File: src/rtl/cpu_pkg.sv
// Shared encodings for the 8-bit CPU control path: opcodes, ALU ops, B-mux selects, FSM states.
package cpu_pkg;

  localparam logic [6:0] OP_NOP    = 7'h00;
  localparam logic [6:0] OP_MOV_AB = 7'h01;
  localparam logic [6:0] OP_MOV_BA = 7'h02;
  localparam logic [6:0] OP_MOV_AL = 7'h03;
  localparam logic [6:0] OP_MOV_BL = 7'h04;
  localparam logic [6:0] OP_ADD_AB = 7'h05;
  localparam logic [6:0] OP_ADD_AL = 7'h06;
  localparam logic [6:0] OP_SUB_AB = 7'h07;
  localparam logic [6:0] OP_SUB_AL = 7'h08;
  localparam logic [6:0] OP_AND_AB = 7'h09;
  localparam logic [6:0] OP_OR_AB  = 7'h0A;
  localparam logic [6:0] OP_JMP    = 7'h0B;
  localparam logic [6:0] OP_HALT   = 7'h7F;

  localparam logic [2:0] ALU_ADD = 3'b000;
  localparam logic [2:0] ALU_SUB = 3'b001;
  localparam logic [2:0] ALU_AND = 3'b010;
  localparam logic [2:0] ALU_OR  = 3'b011;

  // 2'b11 is reserved and never driven
  localparam logic [1:0] SB_B    = 2'b00;
  localparam logic [1:0] SB_LIT  = 2'b01;
  localparam logic [1:0] SB_ZERO = 2'b10;

  typedef enum logic [1:0] {
    ST_FETCH  = 2'd0,
    ST_DECODE = 2'd1,
    ST_EXEC   = 2'd2,
    ST_HALT   = 2'd3
  } state_t;

endpackage

File: src/rtl/control_decoder.sv
// Opcode decoder: pure combinational map from opcode to datapath controls and jump/halt flags.
// Unknown opcodes decode as NOP.
module control_decoder
  import cpu_pkg::*;
(
  input  logic [6:0] opcode,
  output logic       la,
  output logic       lb,
  output logic       sa,
  output logic [1:0] sb,
  output logic [2:0] alu_op,
  output logic       is_jmp,
  output logic       is_halt
);

  always_comb begin
    la      = 1'b0;
    lb      = 1'b0;
    sa      = 1'b0;
    sb      = SB_B;
    alu_op  = ALU_ADD;
    is_jmp  = 1'b0;
    is_halt = 1'b0;
    case (opcode)
      OP_MOV_AB: begin la = 1'b1; sa = 1'b1; end
      OP_MOV_BA: begin lb = 1'b1; sb = SB_ZERO; end
      OP_MOV_AL: begin la = 1'b1; sa = 1'b1; sb = SB_LIT; end
      OP_MOV_BL: begin lb = 1'b1; sa = 1'b1; sb = SB_LIT; end
      OP_ADD_AB: begin la = 1'b1; end
      OP_ADD_AL: begin la = 1'b1; sb = SB_LIT; end
      OP_SUB_AB: begin la = 1'b1; alu_op = ALU_SUB; end
      OP_SUB_AL: begin la = 1'b1; sb = SB_LIT; alu_op = ALU_SUB; end
      OP_AND_AB: begin la = 1'b1; alu_op = ALU_AND; end
      OP_OR_AB:  begin la = 1'b1; alu_op = ALU_OR; end
      OP_JMP:    is_jmp = 1'b1;
      OP_HALT:   is_halt = 1'b1;
      default:   ;
    endcase
  end

endmodule

File: src/rtl/control_unit.sv
// Multi-cycle control unit: FETCH/DECODE/EXEC, 3 cycles per instruction, controls valid only in EXEC.
// en low freezes state/pc/ir and forces all controls to their idle defaults.
module control_unit
  import cpu_pkg::*;
#(
  parameter int AW = 8,
  parameter int IW = 15
) (
  input  logic          clk,
  input  logic          reset,
  input  logic          en,
  output logic [AW-1:0] rom_addr,
  input  logic [IW-1:0] rom_data,
  output logic [AW-1:0] pc,
  output logic          la,
  output logic          lb,
  output logic          sa,
  output logic [1:0]    sb,
  output logic [2:0]    alu_op,
  output logic [7:0]    literal,
  output logic          halted
);

  state_t        state;
  state_t        state_nxt;
  logic [IW-1:0] ir;
  logic [AW-1:0] pc_nxt;
  logic [AW-1:0] jmp_tgt;

  logic       d_la;
  logic       d_lb;
  logic       d_sa;
  logic [1:0] d_sb;
  logic [2:0] d_alu_op;
  logic       d_jmp;
  logic       d_halt;

  control_decoder u_dec (
    .opcode  (ir[IW-1:IW-7]),
    .la      (d_la),
    .lb      (d_lb),
    .sa      (d_sa),
    .sb      (d_sb),
    .alu_op  (d_alu_op),
    .is_jmp  (d_jmp),
    .is_halt (d_halt)
  );

  assign jmp_tgt  = AW'(ir[7:0]);
  assign rom_addr = pc;
  assign literal  = ir[7:0];
  assign halted   = (state == ST_HALT);

  always_ff @(posedge clk or posedge reset) begin
    if (reset) begin
      state <= ST_FETCH;
      pc    <= '0;
      ir    <= '0;
    end else if (en) begin
      state <= state_nxt;
      pc    <= pc_nxt;
      // ROM data for address pc arrives one cycle after FETCH
      if (state == ST_DECODE) ir <= rom_data;
    end
  end

  always_comb begin
    state_nxt = state;
    pc_nxt    = pc;
    case (state)
      ST_FETCH:  state_nxt = ST_DECODE;
      ST_DECODE: state_nxt = ST_EXEC;
      ST_EXEC: begin
        pc_nxt    = d_jmp ? jmp_tgt : pc + AW'(1);
        state_nxt = d_halt ? ST_HALT : ST_FETCH;
      end
      ST_HALT:   state_nxt = ST_HALT;
      default:   state_nxt = ST_FETCH;
    endcase
  end

  // Gating with en keeps a stalled EXEC from stretching a strobe
  always_comb begin
    la     = 1'b0;
    lb     = 1'b0;
    sa     = 1'b0;
    sb     = SB_B;
    alu_op = ALU_ADD;
    if (en && state == ST_EXEC) begin
      la     = d_la;
      lb     = d_lb;
      sa     = d_sa;
      sb     = d_sb;
      alu_op = d_alu_op;
    end
  end

endmodule

File: config.mk
export PLATFORM = asap7
export DESIGN_NAME = control_unit
export DESIGN_NICKNAME = d
export VERILOG_FILES = /design/src/rtl/cpu_pkg.sv /design/src/rtl/control_decoder.sv /design/src/rtl/control_unit.sv
export SDC_FILE = /design/constraint.sdc
export NUM_CORES = 1
export LEC_CHECK = 0
export BUFFER_PORTS_ARGS = -buffer_cell BUFx2_ASAP7_75t_R
export CAP_MARGIN = 30
export CELL_PAD_IN_SITES_DETAIL_PLACEMENT = 0
export CELL_PAD_IN_SITES_GLOBAL_PLACEMENT = 1
export CORE_MARGIN = 2
export CORE_UTILIZATION = 40
export CORNER = TC
export CTS_CLUSTER_SIZE = 24
export DETAILED_ROUTE_END_ITERATION = 10
export GPL_ROUTABILITY_DRIVEN = 0
export HOLD_SLACK_MARGIN = 10.0
export PLACE_DENSITY = 0.79
export REMOVE_ABC_BUFFERS = 1
export SYNTH_ARGS = -nofsm -noshare
export SYNTH_HDL_FRONTEND = slang
export SYNTH_HIERARCHICAL = 1
export SYNTH_MINIMUM_KEEP_SIZE = 0
export SYNTH_SLANG_ARGS = --single-unit
File: constraint.sdc
# times in ps, capacitances in fF
create_clock -name clk -period 470 [get_ports clk]
set_clock_uncertainty 15 [all_clocks]
set_input_delay 117.5 -clock clk [delete_from_list [all_inputs] [get_ports clk]]
set_output_delay 117.5 -clock clk [all_outputs]
set_load 10 [all_outputs]
-- Yosys cells after proc, flatten, opt, wreduce, memory -nomap -nowiden
Index checks and enable logic that the tools add are counted.
- flip-flop bits (word level): 25
- output and inout bits: 33
- word-level logic and storage cells: 43
- bits of input ports: 18
- equality and inequality tests: 15
- multiplexer cells: 15
- reductions and logical operators: 9
- add/subtract/negate cells: 1
- operator list (kind ; number):
    7-bit by 3-bit == test with 1-bit output, second input constant ; 4
    7-bit by 4-bit == test with 1-bit output, second input constant ; 4
    7-bit by 2-bit == test with 1-bit output, second input constant ; 2
    8-bit by 1-bit adder with 8-bit output, second input constant ; 1
    1-bit 2-to-1 mux ; 8
    8-bit 2-to-1 mux ; 1
    2-bit one-hot mux with 4 select lines ; 1
    8-bit OR reduction ; 1
    7-bit by 1-bit == test with 1-bit output, second input constant ; 1
    7-bit == test, second input constant ; 1
    2-bit one-hot mux with 3 select lines ; 1
    2-bit == test, second input constant ; 2
    2-bit 2-to-1 mux ; 2
    2-bit one-hot mux with 2 select lines ; 1
    2-bit AND reduction ; 2
    2-bit OR reduction ; 2
    4-bit OR reduction ; 1
    3-bit 2-to-1 mux ; 1
    3-bit OR reduction ; 1
    2-bit by 1-bit == test with 1-bit output, second input constant ; 1
    2-bit zero test ; 1
    1-bit logical AND ; 1

-- Logic depth before layout (Yosys ltp)
Gate-level depths: netlist (run 1).
- depth in word-level cells: 4
- mapped depth: 9
- depth with buffers taken out: 7

-- Modules after synthesis
Netlist (run 1), hierarchy kept.
- modules (own cells, without submodules) (module ; area each (um^2) ; sequential area each (um^2) ; instances ; cells each):
    control_unit ; 20.791 ; 9.477 ; 1 ; 161
    control_decoder ; 3.441 ; 0.000 ; 1 ; 36

-- Least setup slack after synthesis (run 1)
OpenSTA, ideal clock, no wires.
- path kind: input to output
- start point: input port en
- end point: output port alu_op[0]
- arrival time: 225.8 ps
- stages on the path: 3
- data required time: 337.5 ps
- path buffers: 1
- setup slack: 111.7 ps
- cells stage by stage: AND3x1 -> BUFx2 -> AND2x2
- cells in the longest elaborated chain, start to end: 2
- ends and longest elaborated chain (what ; RTL line ; text):
    start, declared ; control_unit.sv:11 ; input logic en,
    1-bit logical AND ; control_unit.sv:89 ; if (en && state == ST_EXEC) begin
    3-bit 2-to-1 mux ; control_unit.sv:89 ;
    end, declared ; control_unit.sv:19 ; output logic [2:0] alu_op,
Every way passes these cells.

-- Worst setup path after layout (run 1)
- start point: register ir[8]
- end point: output port la
- cells in the longest elaborated chain, start to end: 4
- elaborated cells between the ends (all ways): 11
- classes of those cells: eq/ne: 8; mux: 2; reduce/logical: 1
- ends and longest elaborated chain (what ; RTL line ; text):
    start, declared ; control_unit.sv:26 ; logic [IW-1:0] ir;
    start signal, assigned ; control_unit.sv:63 ; if (state == ST_DECODE) ir <= rom_data;
    7-bit by 3-bit == test with 1-bit output, or another cell as far along ; control_decoder.sv:24 ; case (opcode)
    8-bit OR reduction (no source line) * ; - ;
    1-bit 2-to-1 mux * ; control_decoder.sv:24 ;
    net d_la ; control_unit.sv:30 ; logic d_la;
    1-bit 2-to-1 mux * ; control_unit.sv:89 ;
    end, declared ; control_unit.sv:15 ; output logic la,
Mark *: on every way through the listed nets, which the timed path passes. The rest lies on a longest branch.

==> results of run 1 <==
==> layer usage <==
layer	vias to the layer above	track usage [%]	part of all wire, %
M7	-	0	0
M1	705	-	-
M4	35	1.394	5.9
M3	65	8.805	48
M6	0	0	0
M5	0	1.612	5.5
M2	940	8.865	40
==> kinds of logic (layout without fill, tap and decap cells) <==
family / count (synthesis) / count (layout)
buffers and inverters: 62 / 89
AND/OR/NAND/NOR: 56 / 56
AO/OA/AOI/OAI: 50 / 50
flip-flops: 25 / 25
other: 2 / 26
XOR/XNOR: 2 / 2
==> registers in the layout, summed over array words and instances (netlist names) <==
signal / cells
ir: 15
pc: 8
state: 2
==> report_power, final <==
group | leakage [nW] | internal [mW] | total [mW] | switching (mW)
clock network | 0.512 | 0.0155 | 0.0349 | 0.0193
registers | 4.61 | 0.104 | 0.136 | 0.0316
logic | 15.7 | 0.0897 | 0.272 | 0.182
==> synth_stat cells, drive strengths merged <==
| master | instances |
|---|---|
| NAND2 | 17 |
| AO21 | 9 |
| AND2 | 9 |
| OA31 | 1 |
| XOR2 | 1 |
| TIEHI | 1 |
| OR3 | 7 |
| BUF | 28 |
| XNOR2 | 1 |
| OR5 | 2 |
| OR4 | 5 |
| OA211 | 2 |
| AND3 | 5 |
| OAI21 | 4 |
| NOR2 | 4 |
| TIELO | 1 |
| AOI21 | 3 |
| AND4 | 5 |
| INV | 34 |
| AO32 | 1 |
| AO22 | 4 |
| AND5 | 1 |
| DFFASRHQN | 25 |
| OA21 | 24 |
| NOR3 | 1 |
| OAI22 | 2 |
==> final timing paths <==
kind / end / depth (start not counted)
max: la / 6
max reg2reg: pc[0] / 6
max in group asynchronous: pc[6] / 2
min in group asynchronous: ir[2] / 2
min reg2reg: pc[4] / 1
min: pc[4] / 1
==> stage by stage <==
stage          instances  utilization [%]
6_report             304            49.55
5_1_grt              304            49.55
4_1_cts              304            49.55
3_5_place_dp         300            48.83
3_3_place_gp         300            48.83
2_1_floorplan        193                -
==> final cells by class <==
class	instances	area, um2	share of cell area [%]
clock buffer	4	0.4228	1.462
inverter	34	1.516	5.242
multi-input combinational	108	10.99	38.00
sequential	25	9.477	32.76
tap	56	1.633	5.645
tie	26	1.137	3.931
timing repair buffer	51	3.747	12.95
==> run_results.csv, run 1 <==
group,metric,value,unit
timing,max-slew-margin-rel,34.82,%
logic_synthesis,synth_comb_area_leader,"compound AO/OA/AOI/OAI gates",
logic_synthesis,synth_xor_area_share,1.324,%
critical_path,slowest_delay,71,ps
floorplan,dieArea,138.8,um2
global_routing,grt_pass1_wl,772,um
critical_path,startpoint,"ir[8]",
logic_synthesis,netlist_area,24.23,um2
logic_synthesis,yosysUniqueCellTypes,31,
hold_path,hold_class,"register to register",
critical_path,cp_max_fo,11,
hold_path,hp-start,"pc[4]",
logic_synthesis,yosys.area.top_type,"DFFASRHQNx1",
cells_and_area,final_cell_mix,"BUFx2 (52), INVx1 (32), DFFASRHQNx1 (25), TIEHIx1 (25), OA21x2 (24)",
floorplan,start_util,41.51,%
logic_synthesis,synth_fa_ha_area_share,0,%
clock_tree,hold_buffers,0,
job,maxCapViolCount,0,
timing,fin_setup_tns,0,ps
detailed_routing,drt_iter0_markers,42,
timing,finalCritPeriodShare,94.43,%
detailed_routing,viasPerCell,5.740,
floorplan,die_w,11.78,um
clock_tree,cts_setup_buffers,0,
critical_path,cp.required,338,ps
logic_synthesis,synth.top_cell.area_share,39.11,%
power_and_ir_drop,power.density,15300,mW/mm2
logic_synthesis,syn_inst,197,
floorplan,ios,51,
detailed_routing,dr_wl_m3,236,um
status,status,"finished, final reports clean",
cells_and_area,final_area,28.93,um2
cells_and_area,area_growth,19.37,%
critical_path,path_class,"register to output pin",
critical_path,slowest_stage,"DFFASRHQNx1",
timing,worst_pin_slew,208.6,ps
detailed_routing,routedWlPerCell,1.605,um
timing,worst_slack,26.16,ps
critical_path,crit_path_frequent_cell,"INVx1",
detailed_routing,totalWireLength,488,um
timing,setup_violations,0,
cells_and_area,layout_commonest_cell,"BUFx2",
detailed_routing,detail-route-antenna-nets,0,
clock_tree,path_clk_slew,44,ps
detailed_routing,drc,0,
floorplan,fp-row-count,28,
logic_synthesis,seq_area_frac_synth,39.11,%
place,port_buffers,49,
critical_path,cp-end-kind,"output pin",
place,hpwl,391.4,um
detailed_routing,vias,1745,
clock_tree,clk_path_buf_depth,2,
timing,worst_hold_slack,45.25,ps
cells_and_area,diodes,0,
detailed_routing,first_pass_iters,2,
timing,max_freq,2253,MHz
detailed_routing,m4WireLength,29,um
power_and_ir_drop,p_leak,20.79,nW
critical_path,r2r_start,"ir[10]",
critical_path,worstPathCellList,"INVx1, INVx1, OA211x2, OA21x2, AND2x2, BUFx2",
logic_synthesis,synth_area_leaders,"DFFASRHQNx1 (39%), OA21x2 (10%), BUFx2 (7.2%)",
critical_path,cpLargestDelayFamily,"buffers and inverters",
logic_synthesis,synth_simple_gate_area_share,21.54,%
cells_and_area,drive_gt1_share,39.11,%
floorplan,coreArea,58.38,um2
global_routing,grt_pass1_vias,1600,
logic_synthesis,syn_area_per_cell,0.1230,um2
detailed_routing,wl_m2,195,um
timing,timing.final.crit_period,443.8,ps
place,dpl-instance-area,28.50,um2
clock_tree,cts_resized,0,
cells_and_area,final_nets,267,
clock_tree,cts_tree,"built",
timing,grt_setup_unrepaired,"false",
critical_path,path_buf_inv,3,
clock_tree,cts_root_buf,"BUFx2",
critical_path,crit_path_start_kind,"register",
clock_tree,clk_latency,51,ps
critical_path,r2r_setup_slack,97,ps
logic_synthesis,yosysWarnings,33,
global_routing,globalRouteTotalUtil,4.260,%
logic_synthesis,synth_compound_area_share,22.50,%
clock_tree,clock-sinks,25,
critical_path,cp_data_arrival_time,311,ps
clock_tree,cts_made_buffers,3,
logic_synthesis,synth.ff_latch_count,25,
clock_tree,htreeDepth,1,
timing,final_hold_viol_count,0,
floorplan,chipHeight,11.78,um
cells_and_area,fillers,354,
timing,drv_slew,0,
power_and_ir_drop,finalPower,0.4426,mW
global_routing,grt_max_degree,26,
global_routing,grt_overflow,0,
place,dp_slack,89.04,ps
power_and_ir_drop,irDropWorstVdd,4.261,mV
Power figures use the tool's default switching activity.
==> inputs of run 2 (changes only) <==
--- a/config.mk
+++ b/config.mk
@@ -9,7 +9,7 @@
 export CAP_MARGIN = 30
 export CELL_PAD_IN_SITES_DETAIL_PLACEMENT = 0
 export CELL_PAD_IN_SITES_GLOBAL_PLACEMENT = 1
-export CORE_MARGIN = 2
+export CORE_MARGIN = 1
 export CORE_UTILIZATION = 40
 export CORNER = TC
 export CTS_CLUSTER_SIZE = 24
@@ -18,6 +18,7 @@
 export HOLD_SLACK_MARGIN = 10.0
 export PLACE_DENSITY = 0.79
 export REMOVE_ABC_BUFFERS = 1
+export SKIP_LAST_GASP = 1
 export SYNTH_ARGS = -nofsm -noshare
 export SYNTH_HDL_FRONTEND = slang
 export SYNTH_HIERARCHICAL = 1
==> constraint.sdc (replaced) <==
# times in ps, capacitances in fF
create_clock -name clk -period 470 [get_ports clk]
set_clock_uncertainty 15 [all_clocks]
set_input_delay 117.5 -clock clk [delete_from_list [all_inputs] [get_ports clk]]
set_output_delay 117.5 -clock clk [all_outputs]
set_load 0.5 [all_outputs]
==> run 2 against run 1 <==
  * Design area decreased by 0.76%
  * Non-clock buffer count decreased by 1
  * Routed wire length decreased by 13%
  * Combinational power decreased by 38%
  * Highest routed layer unchanged
  * Flip-flop and latch count unchanged
  * Clock power decreased by 21%
  * Die area decreased by 31%
  * Utilization decreased by 0.37 points
  * Critical path type unchanged
  * Via count decreased by 0.17%
  * First-iteration DRC count increased by 9.5%
  * Register-to-register slack got worse by 4 ps
==> run_results.csv, run 2 (synthesized netlist as in run 1, its figures left out) <==
group,metric,value,unit
clock_tree,clk_path_buf_depth,2,
timing,worst_pin_slew,213.0,ps
power_and_ir_drop,clockPowerShare,8.3,%
power_and_ir_drop,finalPower,0.3308,mW
detailed_routing,first_pass_iters,2,
timing,setup_violations,0,
floorplan,dieArea,95.71,um2
clock_tree,path_clk_slew,42,ps
power_and_ir_drop,seq_power_share,40.9,%
cells_and_area,area_growth,18.47,%
detailed_routing,detail-route-antenna-nets,0,
clock_tree,cts_resized,0,
floorplan,chipHeight,9.783,um
detailed_routing,dr_wl_m3,203,um
clock_tree,cts_root_buf,"BUFx2",
timing,final_hold_viol_count,0,
floorplan,fp-row-count,28,
global_routing,grt_pass1_vias,1571,
power_and_ir_drop,p_leak,20.38,nW
clock_tree,clk_latency,50,ps
critical_path,cp_data_arrival_time,294,ps
clock_tree,hold_buffers,0,
cells_and_area,final_nets,266,
cells_and_area,reg_top3,"ir (15), pc (8), state (2)",
timing,max_freq,2343,MHz
critical_path,cpLargestDelayFamily,"buffers and inverters",
detailed_routing,routedWlPerCell,1.399,um
detailed_routing,m4WireLength,30,um
floorplan,ios,51,
floorplan,die_w,9.783,um
global_routing,grt_pass1_wl,690,um
floorplan,coreArea,58.38,um2
cells_and_area,final_cells,303,
detailed_routing,totalWireLength,424,um
power_and_ir_drop,switching_share,39.46,%
timing,timing.final.crit_period,426.7,ps
cells_and_area,final_core_util,49.18,%
critical_path,cp.required,338,ps
cells_and_area,final_cell_mix,"BUFx2 (53), INVx1 (32), DFFASRHQNx1 (25), TIEHIx1 (25), OA21x2 (24)",
place,place_inst,299,
global_routing,grt_max_degree,26,
place,port_buffers,49,
critical_path,path_buf_inv,3,
power_and_ir_drop,irDropWorstVdd,2.321,mV
timing,finalCritPeriodShare,90.80,%
timing,worst_hold_slack,45.33,ps
clock_tree,cts_setup_buffers,0,
place,hpwl,323.4,um
detailed_routing,viasPerCell,5.749,
cells_and_area,top_register,"ir",
clock_tree,htreeDepth,1,
detailed_routing,wl_m2,170,um
floorplan,start_util,41.51,%
global_routing,globalRouteTotalUtil,5.456,%
critical_path,slowest_stage,"DFFASRHQNx1",
hold_path,hold_class,"register to register",
detailed_routing,drc,0,
clock_tree,clock-sinks,25,
critical_path,cp-end-kind,"output pin",
cells_and_area,drive_gt1_share,38.87,%
job,maxCapViolCount,0,
global_routing,grt_overflow,0,
power_and_ir_drop,power.density,11520,mW/mm2
power_and_ir_drop,internal_power,0.2003,mW
cells_and_area,layout_commonest_cell,"BUFx2",
timing,max-slew-margin-rel,33.44,%
clock_tree,cts_tree,"built",
critical_path,crit_path_start_kind,"register",
critical_path,worstPathCellList,"INVx1, INVx1, OA211x2, OA21x2, AND2x2, BUFx2",
timing,fin_setup_tns,0,ps
critical_path,path_class,"register to output pin",
critical_path,slowest_delay,71,ps
power_and_ir_drop,switching_power,0.1305,mW
cells_and_area,largest_register_ff_count,15,
critical_path,cp_max_fo,11,
status,status,"finished, final reports clean",
critical_path,crit_path_frequent_cell,"INVx1",
detailed_routing,drt_iter0_markers,46,
cells_and_area,diodes,0,
detailed_routing,vias,1742,
timing,drv_slew,0,
timing,grt_setup_unrepaired,"false",
clock_tree,cts_made_buffers,3,
power_and_ir_drop,comb_power_share,50.8,%
## run 2: cell count changes in the layout (fill, tap and decap cells not counted)
| cell | previous run | this run |
|---|---|---|
| BUFx10 | 1 | 0 |
| BUFx2 | 52 | 53 |
| BUFx3 | 2 | 1 |
## run 2: power groups by stage
stage / clock (mW) / sequential [mW] / combinational, mW
2_1_floorplan: 0 / 0.134 / 0.127
3_3_place_gp: 0 / 0.138 / 0.169
3_5_place_dp: 0 / 0.138 / 0.170
4_1_cts: 0.0277 / 0.135 / 0.170
5_1_grt: 0.0296 / 0.138 / 0.178
6_report: 0.0274 / 0.135 / 0.168
## run 2: metal layers
metal  track usage [%]  share of wire (%)
M2               12.79                 40
M3               10.24                 48
M4               1.550                7.1
M5               2.183                4.2
M6                   0                  0
M7                   0                  0
## run 2: area by class of cell
class                   count  area (um2)
multi-input cells         108       10.99
well taps                  56       1.633
fillers                   351       29.67
clock buffers               4      0.2916
flip-flops and latches     25       9.477
repair buffers             50       3.660
tie cells                  26       1.137
inverters                  34       1.516
## run 2: final timing paths
check                             from     to  slack [ps]  depth (start not counted)
min in group asynchronous        reset  ir[1]         100                          2
worst min register to register   pc[4]  pc[4]          45                          1
worst max register to register  ir[10]  pc[0]          93                          6
max in group asynchronous        reset  pc[6]         303                          2
worst min-delay path             pc[4]  pc[4]          45                          1
worst max-delay path             ir[8]     la          43                          6
## run 2: stage by stage
step | area (um2) | setup WS (ps)
finish | 28.71 | 43.26
global route | 28.71 | 31.11
CTS | 28.71 | 43.41
detailed placement | 28.42 | 84.96
global placement | 28.42 | 87.02
floorplan | 23.12 | 134.6
